==> src/rtl/shift_pkg.sv <==
// Shared types and helpers for the two-stage shift execution unit.
package shift_pkg;

  localparam int unsigned XLEN  = 32;
  localparam int unsigned SHW   = 5;

  typedef enum logic [1:0] {
    OP_SLL = 2'b00,
    OP_SRL = 2'b01,
    OP_RSV = 2'b10,
    OP_SRA = 2'b11
  } shift_op_e;

  // Stage-1 payload: the operand is already bit-reversed for right shifts.
  typedef struct packed {
    shift_op_e        op;
    logic             sign;
    logic [SHW-1:0]   shamt;
    logic [XLEN-1:0]  opnd;
  } s1_payload_t;

  function automatic logic [XLEN-1:0] bit_reverse(input logic [XLEN-1:0] v);
    logic [XLEN-1:0] r;
    r = '0;
    for (int unsigned i = 0; i < XLEN; i++) begin
      r[i] = v[XLEN-1-i];
    end
    return r;
  endfunction

  // Top shamt bits set when the shifted-out value was negative.
  function automatic logic [XLEN-1:0] sra_fill_mask(input logic [SHW-1:0] shamt,
                                                    input logic           sign);
    logic [XLEN-1:0] ones;
    ones = '1;
    return sign ? ~(ones >> shamt) : '0;
  endfunction

endpackage

==> src/rtl/shift_exec_pipe_sll.sv <==
// SLL_32bit: combinational 32-bit logarithmic left shifter, shared by all shift ops.
module SLL_32bit (
  input  logic [31:0] a_i,
  input  logic [4:0]  shamt_i,
  output logic [31:0] y_o
);

  logic [31:0] st0, st1, st2, st3, st4;

  // One mux level per shamt bit, smallest distance first.
  assign st0 = shamt_i[0] ? {a_i[30:0], 1'b0}  : a_i;
  assign st1 = shamt_i[1] ? {st0[29:0], 2'b0}  : st0;
  assign st2 = shamt_i[2] ? {st1[27:0], 4'b0}  : st1;
  assign st3 = shamt_i[3] ? {st2[23:0], 8'b0}  : st2;
  assign st4 = shamt_i[4] ? {st3[15:0], 16'b0} : st3;

  assign y_o = st4;

endmodule

==> src/rtl/shift_exec_pipe.sv <==
// Two-stage SLL/SRL/SRA execution unit; right shifts run through the left
// shifter by reversing bits on the way in and out.
module shift_exec_pipe
  import shift_pkg::*;
#(
  parameter int unsigned TAG_W = 5
) (
  input  logic              clk_i,
  input  logic              rst_i,
  input  logic              flush_i,
  input  logic              in_valid_i,
  output logic              in_ready_o,
  input  logic [1:0]        op_i,
  input  logic [XLEN-1:0]   a_i,
  input  logic [SHW-1:0]    shamt_i,
  input  logic [TAG_W-1:0]  tag_i,
  output logic              out_valid_o,
  input  logic              out_ready_i,
  output logic [XLEN-1:0]   result_o,
  output logic [TAG_W-1:0]  tag_o
);

  logic              s1_valid_q, s1_valid_d;
  s1_payload_t       s1_q, s1_d;
  logic [TAG_W-1:0]  s1_tag_q, s1_tag_d;

  logic              s2_valid_q, s2_valid_d;
  logic [XLEN-1:0]   s2_result_q, s2_result_d;
  logic [TAG_W-1:0]  s2_tag_q, s2_tag_d;

  logic              s2_adv, s1_adv;
  shift_op_e         in_op;
  logic              in_is_right;
  logic [XLEN-1:0]   core_y;
  logic [XLEN-1:0]   post_res;

  assign in_op       = shift_op_e'(op_i);
  assign in_is_right = (in_op == OP_SRL) || (in_op == OP_SRA);

  // Each stage may move when its successor is empty or draining.
  assign s2_adv     = !s2_valid_q || out_ready_i;
  assign s1_adv     = !s1_valid_q || s2_adv;
  assign in_ready_o = s1_adv;

  SLL_32bit u_sll (
    .a_i     (s1_q.opnd),
    .shamt_i (s1_q.shamt),
    .y_o     (core_y)
  );

  // Undo the input reversal for right shifts and add sign fill for SRA.
  always_comb begin
    post_res = core_y;
    unique case (s1_q.op)
      OP_SRL:  post_res = bit_reverse(core_y);
      OP_SRA:  post_res = bit_reverse(core_y) | sra_fill_mask(s1_q.shamt, s1_q.sign);
      default: post_res = core_y;
    endcase
  end

  always_comb begin
    s1_valid_d  = s1_valid_q;
    s1_d        = s1_q;
    s1_tag_d    = s1_tag_q;
    s2_valid_d  = s2_valid_q;
    s2_result_d = s2_result_q;
    s2_tag_d    = s2_tag_q;

    if (s2_adv) begin
      s2_valid_d = s1_valid_q;
      if (s1_valid_q) begin
        s2_result_d = post_res;
        s2_tag_d    = s1_tag_q;
      end
    end

    if (s1_adv) begin
      s1_valid_d = in_valid_i;
      if (in_valid_i) begin
        s1_d.op    = in_op;
        s1_d.sign  = a_i[XLEN-1] & (in_op == OP_SRA);
        s1_d.shamt = shamt_i;
        s1_d.opnd  = in_is_right ? bit_reverse(a_i) : a_i;
        s1_tag_d   = tag_i;
      end
    end

    // Flush kills everything in flight, including an op offered this cycle.
    if (flush_i) begin
      s1_valid_d = 1'b0;
      s2_valid_d = 1'b0;
    end
  end

  always_ff @(posedge clk_i) begin
    if (rst_i) begin
      s1_valid_q  <= 1'b0;
      s1_q        <= '0;
      s1_tag_q    <= '0;
      s2_valid_q  <= 1'b0;
      s2_result_q <= '0;
      s2_tag_q    <= '0;
    end else begin
      s1_valid_q  <= s1_valid_d;
      s1_q        <= s1_d;
      s1_tag_q    <= s1_tag_d;
      s2_valid_q  <= s2_valid_d;
      s2_result_q <= s2_result_d;
      s2_tag_q    <= s2_tag_d;
    end
  end

  assign out_valid_o = s2_valid_q;
  assign result_o    = s2_result_q;
  assign tag_o       = s2_tag_q;

endmodule

==> config.mk <==
export PLATFORM = ihp-sg13g2
export DESIGN_NAME = shift_exec_pipe
export DESIGN_NICKNAME = d
export VERILOG_FILES = /design/src/rtl/shift_pkg.sv /design/src/rtl/shift_exec_pipe_sll.sv /design/src/rtl/shift_exec_pipe.sv
export SDC_FILE = /design/constraint.sdc
export NUM_CORES = 1
export LEC_CHECK = 0
export BUFFER_PORTS_ARGS = -buffer_cell sg13g2_buf_2
export CAP_MARGIN = 20
export CORE_MARGIN = 30
export CORE_UTILIZATION = 40
export DETAILED_ROUTE_END_ITERATION = 8
export SLEW_MARGIN = 30
export SYNTH_ARGS = -nofsm -noshare
export SYNTH_HDL_FRONTEND = slang
export SYNTH_SLANG_ARGS = --single-unit
==> constraint.sdc <==
create_clock -name clk_i -period 3.5 [get_ports clk_i]
set_input_delay 0.35 -clock clk_i [delete_from_list [all_inputs] [get_ports clk_i]]
set_output_delay 0.35 -clock clk_i [all_outputs]
set_load 0.05 [all_outputs]
# Word-level counts from Yosys, hierarchy flattened
# Index checks and enable logic that the tools add are counted.
# op_classes
add_sub_neg,0
mul,0
div_mod_pow,0
magnitude_cmp,0
n_eq_ne,4
shifts,1
muxes,8
bitwise_logic,3
reduce_logical,8
# ops
operator,n
32-bit 2-to-1 mux,7
32-bit one-hot mux with 2 select lines,1
32-bit NOT,1
32-bit bitwise OR,1
"32-bit by 5-bit right shift with 32-bit output, first input constant",1
"2-bit by 1-bit equality test with 1-bit output, second input constant",2
"2-bit equality test, second input constant",2
2-bit AND reduction,2
1-bit logical OR,3
1-bit zero test,2
2-bit OR reduction,1
1-bit AND,1
# totals
register_bits,84
latchBits,0
ram_bits,0
rom_bits,0
input_bits,49
out_inout_bits,39
word_cells,33
mem_count,0

# Depth between registers and ports, before layout
# Gate-level depths: netlist of the first run.
# logic_depth
ltp_word,7
ltp_mapped,9
depth_no_buf,5

# Hierarchy
# A second synthesis of the first run with hierarchy kept.
# hier_totals
cells_unflattened,709
hier_area_um2,11852.8
# modules_own_cells
mod,n_inst,cells_per_inst,area_each_um2,seq_area_each_um2
shift_exec_pipe,1,489,8823.4,4115.1
SLL_32bit,1,220,3029.3,0.0

# Least setup slack after synthesis of the first run
# Ideal clock, no wire load.
# synth_path
kind,register to register
start,register s2_valid_q (netlist: out_valid_o)
end,register s1_q[10] (netlist name)
setup_ns,0.126
arrival_time_ns,1.282
required_ns,3.374
setup_slack_ns,2.093
stages_incl_launch_ff,8
path_buffers,2
period_less_slack_ns,1.407
cell_sequence,dfrbpq_1 > nor2b_1 > nand2_1 > and2_1 > buf_2 > buf_1 > nor2_1 > nor3_1
# synth_between
elab_chain_cells,4
# synth_rtl
element,line,rtl
from (decl),shift_exec_pipe.sv:27,"logic s2_valid_q, s2_valid_d;"
from (signal assigned),shift_exec_pipe.sv:107,s2_valid_q <= s2_valid_d;
1-bit zero test,shift_exec_pipe.sv:41,assign s2_adv = !s2_valid_q || out_ready_i;
1-bit logical OR,shift_exec_pipe.sv:41,
1-bit logical OR,shift_exec_pipe.sv:42,assign s1_adv = !s1_valid_q || s2_adv;
via in_ready_o,shift_exec_pipe.sv:12,"output logic in_ready_o,"
2-bit AND reduction (no source line),n/a,
to (signal assigned),shift_exec_pipe.sv:98,s1_q <= '0;
to (signal assigned),shift_exec_pipe.sv:105,s1_q <= s1_d;
to (decl),shift_exec_pipe.sv:24,"s1_payload_t s1_q, s1_d;"
# The timed path passes the listed nets, and every way through them passes these cells.
# A chain may end at the register's enable or synchronous reset.

# Final worst setup path of the first run
# layout_path
start,register s1_q[33] (netlist name)
end,register s2_result_q[25] (netlist: result_o[25])
# layout_between
elab_chain_cells,6
elab_cells_between_ends,9
# layout_rtl
element,line,rtl
branches (longest 5 deep; another with 32-bit by 5-bit right shift with 32-bit output),n/a,
32-bit one-hot mux with 2 select lines *,shift_exec_pipe.sv:54,unique case (s1_q.op)
to (signal assigned),shift_exec_pipe.sv:108,s2_result_q <= s2_result_d;
to (decl),shift_exec_pipe.sv:28,"logic [XLEN-1:0] s2_result_q, s2_result_d;"
# Mark *: on every way between the ends.

==> results of run 1 <==
==> sequential cells by signal (all words and copies together) (netlist names) <==
register / cells
result_o: 32
s1_q: 40
s1_tag_q: 5
s1_valid_q: 1
out_valid_o: 1
tag_o: 5
==> routing by layer <==
layer,track usage,vias to the layer above,part of all wire
Metal5,0,-,0.00043
Metal4,0.00365,4,0.057
Metal3,0.121,254,0.47
Metal2,0.173,2908,0.48
Metal1,-,3149,-
==> logic make-up after synthesis <==
| group | Yosys count | synth area share |
|---|---|---|
| AO/OA/AOI/OAI | 158 | 0.140 |
| flip-flops | 84 | 0.338 |
| buffers and inverters | 102 | 0.0855 |
| other | 1 | 0.000596 |
| AND/OR/NAND/NOR | 290 | 0.200 |
| multiplexers | 118 | 0.236 |
==> final cells by class <==
class	instances	area, um^2	area share
repair buffers	175	1430	0.102
clock buffers	17	749	0.0533
multi-input cells	566	7020	0.499
flip-flops and latches	84	4120	0.293
clock inverters	12	65.3	0.00464
tie cells	84	610	0.0433
inverters	13	74.4	0.00529
==> final timing paths <==
| kind | to | cells after the start | slack [ns] |
|---|---|---|---|
| setup / recovery | result_o[25]$_SDFFE_PP0P_ | 8 | 1.45 |
| hold / removal | s1_valid_q$_SDFFE_PP0P_ | 2 | 0.18 |
| setup reg to reg | result_o[25]$_SDFFE_PP0P_ | 8 | 1.45 |
| hold reg to reg | tag_o[3]$_SDFFE_PP0P_ | 2 | 0.30 |
==> synth_stat cells, drive strengths merged (5+ instances only) <==
cell type  instances
nand4              9
a22oi             31
and3               7
and2              25
nor2              89
mux4              37
dfrbpq            84
a21o               9
nor3              39
or2                6
nand2b             5
nor2b             13
mux2              81
nand3             16
buf               89
inv               13
a221oi            35
o21ai             39
a21oi             44
nand2             74
==> through the flow <==
step | std cells | total power [mW] | util | area [um^2] | hold slack [ns]
after global placement | 922 | 1.86 | 0.437 | 13300 | 0.283
after global routing | 951 | 2.98 | 0.464 | 14100 | 0.149
after floorplan | 836 | 1.75 | - | 12800 | 0.273
after CTS | 951 | 2.89 | 0.464 | 14100 | 0.154
after detailed placement | 922 | 1.86 | 0.437 | 13300 | 0.294
final | 951 | 2.88 | 0.464 | 14100 | 0.175
==> power groups by stage <==
stage | clock network, mW | logic [mW] | registers (mW)
floorplan | 0 | 0.341 | 1.41
detailed placement | 0 | 0.454 | 1.41
finish | 1.02 | 0.461 | 1.40
global placement | 0 | 0.452 | 1.41
global route | 1.07 | 0.498 | 1.40
CTS | 1.04 | 0.455 | 1.40
==> flow_summary.ini, run 1 <==
[outcome]
status = finished, violations left
violations = fanout limit

[timing]
layout_setup_ws_ns = 1.45
setup_tns_ns = 0
setup_violations = 0
clock_skew_ns = 0.00328
fin_crit_ns = 2.05
drv_fanout = 1
period_share = 0.585
slew_viol_final = 0
slew_headroom = 0.803
fmax_mhz = 488
finalHoldViolations = 0
rsz0062_at_grt = no
worst_slew_pin_slew_ns = 0.494

[setup_path]
slowest_delay_ns = 0.30
arrival_ns = 2.21
worstPathRequired_ns = 3.66
start_kind = register
cp_max_fo = 8
crit_path_cell_trace = buf_1 > buf_1 > buf_1 > mux4_1 > mux2_1 > mux2_1 > a221oi_1 > a221oi_1
critical_path.most_common_cell = buf_1
crit_type = register to register
worst-path-buf-inv = 3
critPathCaptureType = register
critPathTopFamily = multiplexers
cp_slowest_cell = dfrbpq_1
startpoint = s1_q[33]$_SDFFE_PP0P_
r2r-start = s1_q[33]$_SDFFE_PP0P_

[route]
drcViolationCount = 0
totalWireLength_mm = 30.1
viasPerCell = 6.64
wl_metal3_mm = 14.1
wl_metal2_mm = 14.3
wl_per_cell_um = 31.6
metal4_length_mm = 1.70
drt_iter0_markers = 446
first_pass_iters = 5
ant_nets = 0
num_vias = 6315

[job]
max_cap_violations = 0

[layout]
diodes = 0
nNetsFinal = 990
area_delta_synth_final_pct = 15.4
final_common_cell = buf_1
layout_common_cells = 88 x buf_1, 87 x nor2_1, 87 x buf_2, 84 x dfrbpq_1, 84 x tiehi
nFillCells = 1876
drive_gt1_frac = 0.119

[logic_synthesis]
synthFlopType = dfrbpq_1
netlist_instances = 753
ys_seq_elements = 84
avgSynthCellArea_um2 = 16.2
seq_area_frac_synth = 0.338
synthDominantCellAreaShare = 0.338
ys_warn_count = 1
ys_types = 33
yosys-top-cells-area = dfrbpq_1 34%, mux2_1 12%, mux4_1 12%, nor2_1 5.2%, nand2_1 4.3%
synth_top_area_cell = dfrbpq_1
syn_area_um2 = 12200

[placement]
preCtsSetupSlack_ns = 1.50
hpwl_mm = 24.6
gp_congestion = 0.557
portBuffers = 87

[cts]
post-cts-setup-buffers = 0
cts-htree-levels = 4
postCtsHoldBufs = 0
cts_resized = 0
cts_tree = built
clock_latency_ns = 0.30
cts_buffer_depth = 2
path_clk_slew_ns = 0.03
clock-root-buffer = buf_8
cts.sinks = 84
cts_buffers = 17

[die]
die_h_um = 235
io_pins = 88
tapCellCount = 0
die-area_um2 = 55000
start_util = 0.402
die_w_um = 235
core_area_um2 = 30300
rows = 46

[power]
clkPwrFrac = 0.353
power.density_nw_per_um2 = 204
power.leakage_nw = 1070
sequentialPowerShare = 0.487
swShare = 0.215
switchingPower_mw = 0.618
peakVddDrop_mv = 3.99
internal_power_mw = 2.26
combPwrFrac = 0.160

[global_route]
grt_pass1_vias = 6350
grt_max_degree = 17
grt_antenna_before_repair = 0
grt.overflow.total = 0
grtUsageTotal = 0.0730
grt_pass1_wl_mm = 45.3

[worst_hold_path]
min_path_type = input pin to register
hp-start = flush_i
(Power assumes the default switching activity.)
==> run 2: changes to the inputs <==
==> constraint.sdc (replaced) <==
create_clock -name clk_i -period 2.13 [get_ports clk_i]
set_input_delay 0.213 -clock clk_i [delete_from_list [all_inputs] [get_ports clk_i]]
set_output_delay 0.213 -clock clk_i [all_outputs]
set_load 0.05 [all_outputs]
==> flow_summary.ini, run 2 (synthesis gave the netlist of run 1 again) <==
[global_route]
grt_max_degree = 17
grt.overflow.total = 0
grt_pass1_wl_mm = 46.0
grt_pass1_vias = 6547
grtUsageTotal = 0.0736
grt_antenna_before_repair = 0

[route]
num_vias = 6417
ant_nets = 0
drcViolationCount = 0
drt_iter0_markers = 521
totalWireLength_mm = 30.4
wl_per_cell_um = 31.6
viasPerCell = 6.66
first_pass_iters = 5

[worst_hold_path]
min_path_type = input pin to register

[power]
clkPwrFrac = 0.353
total_power_mw = 4.74
power.density_nw_per_um2 = 334
power.leakage_nw = 1070
peakVddDrop_mv = 6.16
combPwrFrac = 0.162
sequentialPowerShare = 0.484
internal_power_mw = 3.72
switchingPower_mw = 1.02
swShare = 0.216

[cts]
cts_buffer_depth = 2
cts_tree = built
cts.sinks = 84
post-cts-setup-buffers = 0
clock-root-buffer = buf_8
clock_latency_ns = 0.31
cts_buffers = 17
path_clk_slew_ns = 0.03
cts-htree-levels = 4

[die]
tapCellCount = 0
io_pins = 88
core_area_um2 = 30300
rows = 46
die-area_um2 = 55000
die_h_um = 235
start_util = 0.402
die_w_um = 235

[setup_path]
critPathCaptureType = register
crit_end = result_o[6]$_SDFFE_PP0P_
arrival_ns = 1.79
startpoint = s1_q[33]$_SDFFE_PP0P_
crit_type = register to register
r2r_cells = 7
start_kind = register
r2r-end = result_o[6]$_SDFFE_PP0P_
cp_max_fo = 8
worstPathRequired_ns = 2.29
r2r-start = s1_q[33]$_SDFFE_PP0P_
r2r_setup_slack_ns = 0.50

[timing]
rsz0062_at_grt = no
slew_viol_final = 0
worst_slew_pin_slew_ns = 0.404
finalHoldViolations = 0
setup_tns_ns = 0
drv_fanout = 1
setup_violations = 0
layout_setup_ws_ns = 0.501
fin_crit_ns = 1.63
holdWs_ns = 0.0817
slew_headroom = 0.839
period_share = 0.765
clock_skew_ns = 0.0205
fmax_mhz = 614

[job]
max_cap_violations = 0

[layout]
final_cell_area_um2 = 14200
area_delta_synth_final_pct = 16.5
finish.utilization = 0.469
largest_reg_flops = 40
nFillCells = 1847
regMostFlops = s1_q
final_common_cell = buf_2
fin_cells = 964
diodes = 0
drive_gt1_frac = 0.126
nNetsFinal = 1003
layout_common_cells = 94 x buf_2, 92 x buf_1, 87 x nor2_1, 84 x dfrbpq_1, 84 x tiehi

[outcome]
status = finished, violations left
violations = fanout limit

[placement]
preCtsSetupSlack_ns = 0.525
dpl-instance-area_um2 = 13400
gp_congestion = 0.578
hpwl_mm = 24.9
portBuffers = 87
place_inst = 934
[run 2: worst min path at each step]
stage | endpoint | cells after the start | slack (ns) | start
2_1_floorplan | out_valid_o$_SDFFE_PP0P_ | 1 | 0.27 | flush_i
3_3_place_gp | tag_o[1]$_SDFFE_PP0P_ | 2 | 0.29 | tag_o[1]$_SDFFE_PP0P_
3_5_place_dp | s1_tag_q[2]$_SDFFE_PP0P_ | 2 | 0.29 | s1_tag_q[2]$_SDFFE_PP0P_
4_1_cts | out_valid_o$_SDFFE_PP0P_ | 2 | 0.02 | flush_i
5_1_grt | s1_valid_q$_SDFFE_PP0P_ | 3 | 0.007 | in_valid_i
6_report | s1_valid_q$_SDFFE_PP0P_ | 3 | 0.08 | in_valid_i
[run 2: layer usage]
metal | global-route usage | wire length, um
Metal4 | 0.00286 | 1640
Metal3 | 0.124 | 14400
Metal2 | 0.173 | 14300
Metal5 | 0 | 20
[run 2: timing repair]
action | 4_1_cts | 5_1_grt
hold buffers | 0 | 1
hold endpoints to repair | 0 | 2
gates resized for setup | 0 | 0
[run 2: layout make-up]
type                            count  area (um^2)  share of cell area
Multi-Input combinational cell    566         7020               0.495
Timing Repair Buffer              188         1560               0.110
Clock buffer                       17          749              0.0528
Clock inverter                     12         65.3             0.00460
Tie cell                           84          610              0.0429
Sequential cell                    84         4120               0.290
Inverter                           13         74.4             0.00524
[run 2: power by group through the flow]
stage / sequential (mW) / clock [mW] / combinational [mW]
2_1_floorplan: 2.31 / 0 / 0.560
3_3_place_gp: 2.31 / 0 / 0.751
3_5_place_dp: 2.31 / 0 / 0.755
4_1_cts: 2.30 / 1.71 / 0.757
5_1_grt: 2.30 / 1.79 / 0.831
6_report: 2.29 / 1.67 / 0.770
[run 2: critical path: stages (launching register included)]
cell and delay [ns]:
dfrbpq_1 0.23, buf_2 0.18, buf_1 0.24, mux2_1 0.23, mux2_1 0.14, a21o_1 0.15
a221oi_1 0.19, a221oi_1 0.12
==> run 3: changes to the inputs <==
--- a/config.mk
+++ b/config.mk
@@ -5,6 +5,7 @@
 export SDC_FILE = /design/constraint.sdc
 export NUM_CORES = 1
 export LEC_CHECK = 0
+export ABC_AREA = 1
 export BUFFER_PORTS_ARGS = -buffer_cell sg13g2_buf_2
 export CAP_MARGIN = 20
 export CORE_MARGIN = 30
==> constraint.sdc (replaced) <==
create_clock -name clk_i -period 1.5 [get_ports clk_i]
set_input_delay 0.15 -clock clk_i [delete_from_list [all_inputs] [get_ports clk_i]]
set_output_delay 0.15 -clock clk_i [all_outputs]
set_load 0.05 [all_outputs]
==> flow_summary.ini, run 3 <==
[route]
totalWireLength_mm = 26.9
metal4_length_mm = 1.14
viasPerCell = 5.86
num_vias = 6448
wl_metal2_mm = 12.4
wl_per_cell_um = 24.4
wl_metal3_mm = 13.3
drcViolationCount = 0
ant_nets = 0
drt_iter0_markers = 397
first_pass_iters = 4

[global_route]
grt_pass1_wl_mm = 41.1
grt_antenna_before_repair = 0
grt_pass1_vias = 6453
grt_max_degree = 17
grtUsageTotal = 0.0702
grt.overflow.total = 0

[setup_path]
crit_path_cell_trace = buf_8 > inv_16 > buf_8 > buf_1 > nand2_1 > nand3_1 > nand3_1 > nand3_1 > nand3_1 > nand2_1 > nand3_1 > a21oi_1
start_kind = register
worstPathRequired_ns = 1.68
critPathTopFamily = simple AND/OR/NAND/NOR gates
worst-path-buf-inv = 4
crit_cells = 12
cp_slowest_cell = dfrbpq_1
r2r_cells = 12
critPathCaptureType = register
critical_path.most_common_cell = nand3_1
cp_max_fo = 8
arrival_ns = 1.59
slowest_delay_ns = 0.18
crit_type = register to register

[layout]
ff_latch_area_um2 = 4120
final_common_cell = a21oi_1
diodes = 0
nNetsFinal = 1139
largest_reg_flops = 40
fin_cells = 1100
nFillCells = 1689
layout_common_cells = 179 x a21oi_1, 172 x nand3_1, 171 x nand2_1, 99 x buf_1, 92 x buf_2
multi_input_area_um2 = 5830
drive_gt1_frac = 0.125
area_delta_synth_final_pct = 19.7
regMostFlops = s1_q

[timing]
holdWs_ns = 0.0335
fin_crit_ns = 1.41
drv_fanout = 1
clock_skew_ns = 0.00833
finalHoldViolations = 0
slew_viol_final = 0
period_share = 0.941
rsz0062_at_grt = no
slew_headroom = 0.908
setup_tns_ns = 0
worst_slew_pin_slew_ns = 0.232
setup_violations = 0
fmax_mhz = 709

[cts]
cts_tree = built
postCtsHoldBufs = 0
cts_buffer_depth = 2
clock-root-buffer = buf_8
cts-htree-levels = 4
cts_buffers = 17
cts.sinks = 84
path_clk_slew_ns = 0.03
clock_latency_ns = 0.30

[logic_synthesis]
synth_top_area_cell = dfrbpq_1
synthDominantCellAreaShare = 0.373
synthFlopType = dfrbpq_1
avgSynthCellArea_um2 = 12.8
syn_area_um2 = 11000
ys_warn_count = 1
ys_seq_elements = 84
yosys-top-cells-area = dfrbpq_1 37%, a21oi_1 15%, nand3_1 14%, nand2_1 11%, o21ai_1 4.7%
netlist_instances = 861
ys_types = 28
yosys-top-cells-count = 179 x a21oi_1, 172 x nand2_1, 172 x nand3_1
post-synth-top-count-cell = a21oi_1
seq_area_frac_synth = 0.373

[die]
die-area_um2 = 51200
die_h_um = 226
core_area_um2 = 26900
start_util = 0.410
die_w_um = 226
rows = 43
tapCellCount = 0
io_pins = 88

[power]
peakVddDrop_mv = 23.8
power.density_nw_per_um2 = 500
power.leakage_nw = 906

[outcome]
status = finished, violations left
violations = fanout limit

[worst_hold_path]
min_path_type = input pin to register
whs_path_depth = 2

[placement]
gp_congestion = 0.539
hpwl_mm = 22.5
place_inst = 1068
portBuffers = 87

[job]
max_cap_violations = 0
[run 3: cell count changes in the layout (fill, tap and decap cells not counted), moves of 20 or more]
cell / change
a21oi_1: +135
a221oi_1: -35
a22oi_1: -29
and2_1: -24
mux2_1: -81
mux4_1: -37
nand2_1: +99
nand3_1: +156
nor2_1: -53
nor2b_1: +20
nor3_1: -36
[run 3: cell type report]
cell class,instances,share of cell area
tie,84,0.0461
multi-input combinational,677,0.441
inverter,32,0.0174
clock inverter,12,0.00494
timing repair buffer,194,0.122
sequential,84,0.311
clock buffer,17,0.0567
[run 3: through the flow]
step	worst slack, ns	utilization	power [mW]	area [um^2]
after floorplan	0.00413	-	3.99	11600
after global placement	0.0804	0.460	4.25	12400
after detailed placement	0.0805	0.460	4.25	12400
after CTS	0.0743	0.490	6.66	13200
after global routing	0.00343	0.491	6.88	13200
final	0.0890	0.491	6.61	13200
[run 3: path summary, 6_finish.rpt]
path	startpoint	slack, ns	endpoint
min reg2reg	s1_tag_q[2]$_SDFFE_PP0P_	0.29	s1_tag_q[2]$_SDFFE_PP0P_
min	rst_i	0.03	result_o[2]$_SDFFE_PP0P_
max	s1_q[32]$_SDFFE_PP0P_	0.09	result_o[10]$_SDFFE_PP0P_
max reg2reg	s1_q[32]$_SDFFE_PP0P_	0.09	result_o[10]$_SDFFE_PP0P_
[run 3: timing repair]
action                                  CTS  global route
endpoints found under the hold margin     0             0
resized for setup                         0             3
setup buffers                             0             3
endpoints found under the setup margin    0            16
[run 3: where the power goes]
part / switching [mW] / total [mW] / internal [mW]
combinational: 0.679 / 1.02 / 0.337
sequential: 0.0592 / 3.23 / 3.17
clock: 0.739 / 2.36 / 1.62
[run 3: logic make-up after synthesis]
| family | share of synthesized area |
|---|---|
| compound gates | 0.204 |
| buf+inv | 0.0989 |
| flops | 0.373 |
| other cells | 0.000657 |
| simple gates | 0.324 |
[run 3: metal layers]
layer / global-route usage / share of wire
Metal2: 0.158 / 0.46
Metal3: 0.125 / 0.49
Metal4: 0.000854 / 0.042
Metal5: 0 / 0.0019
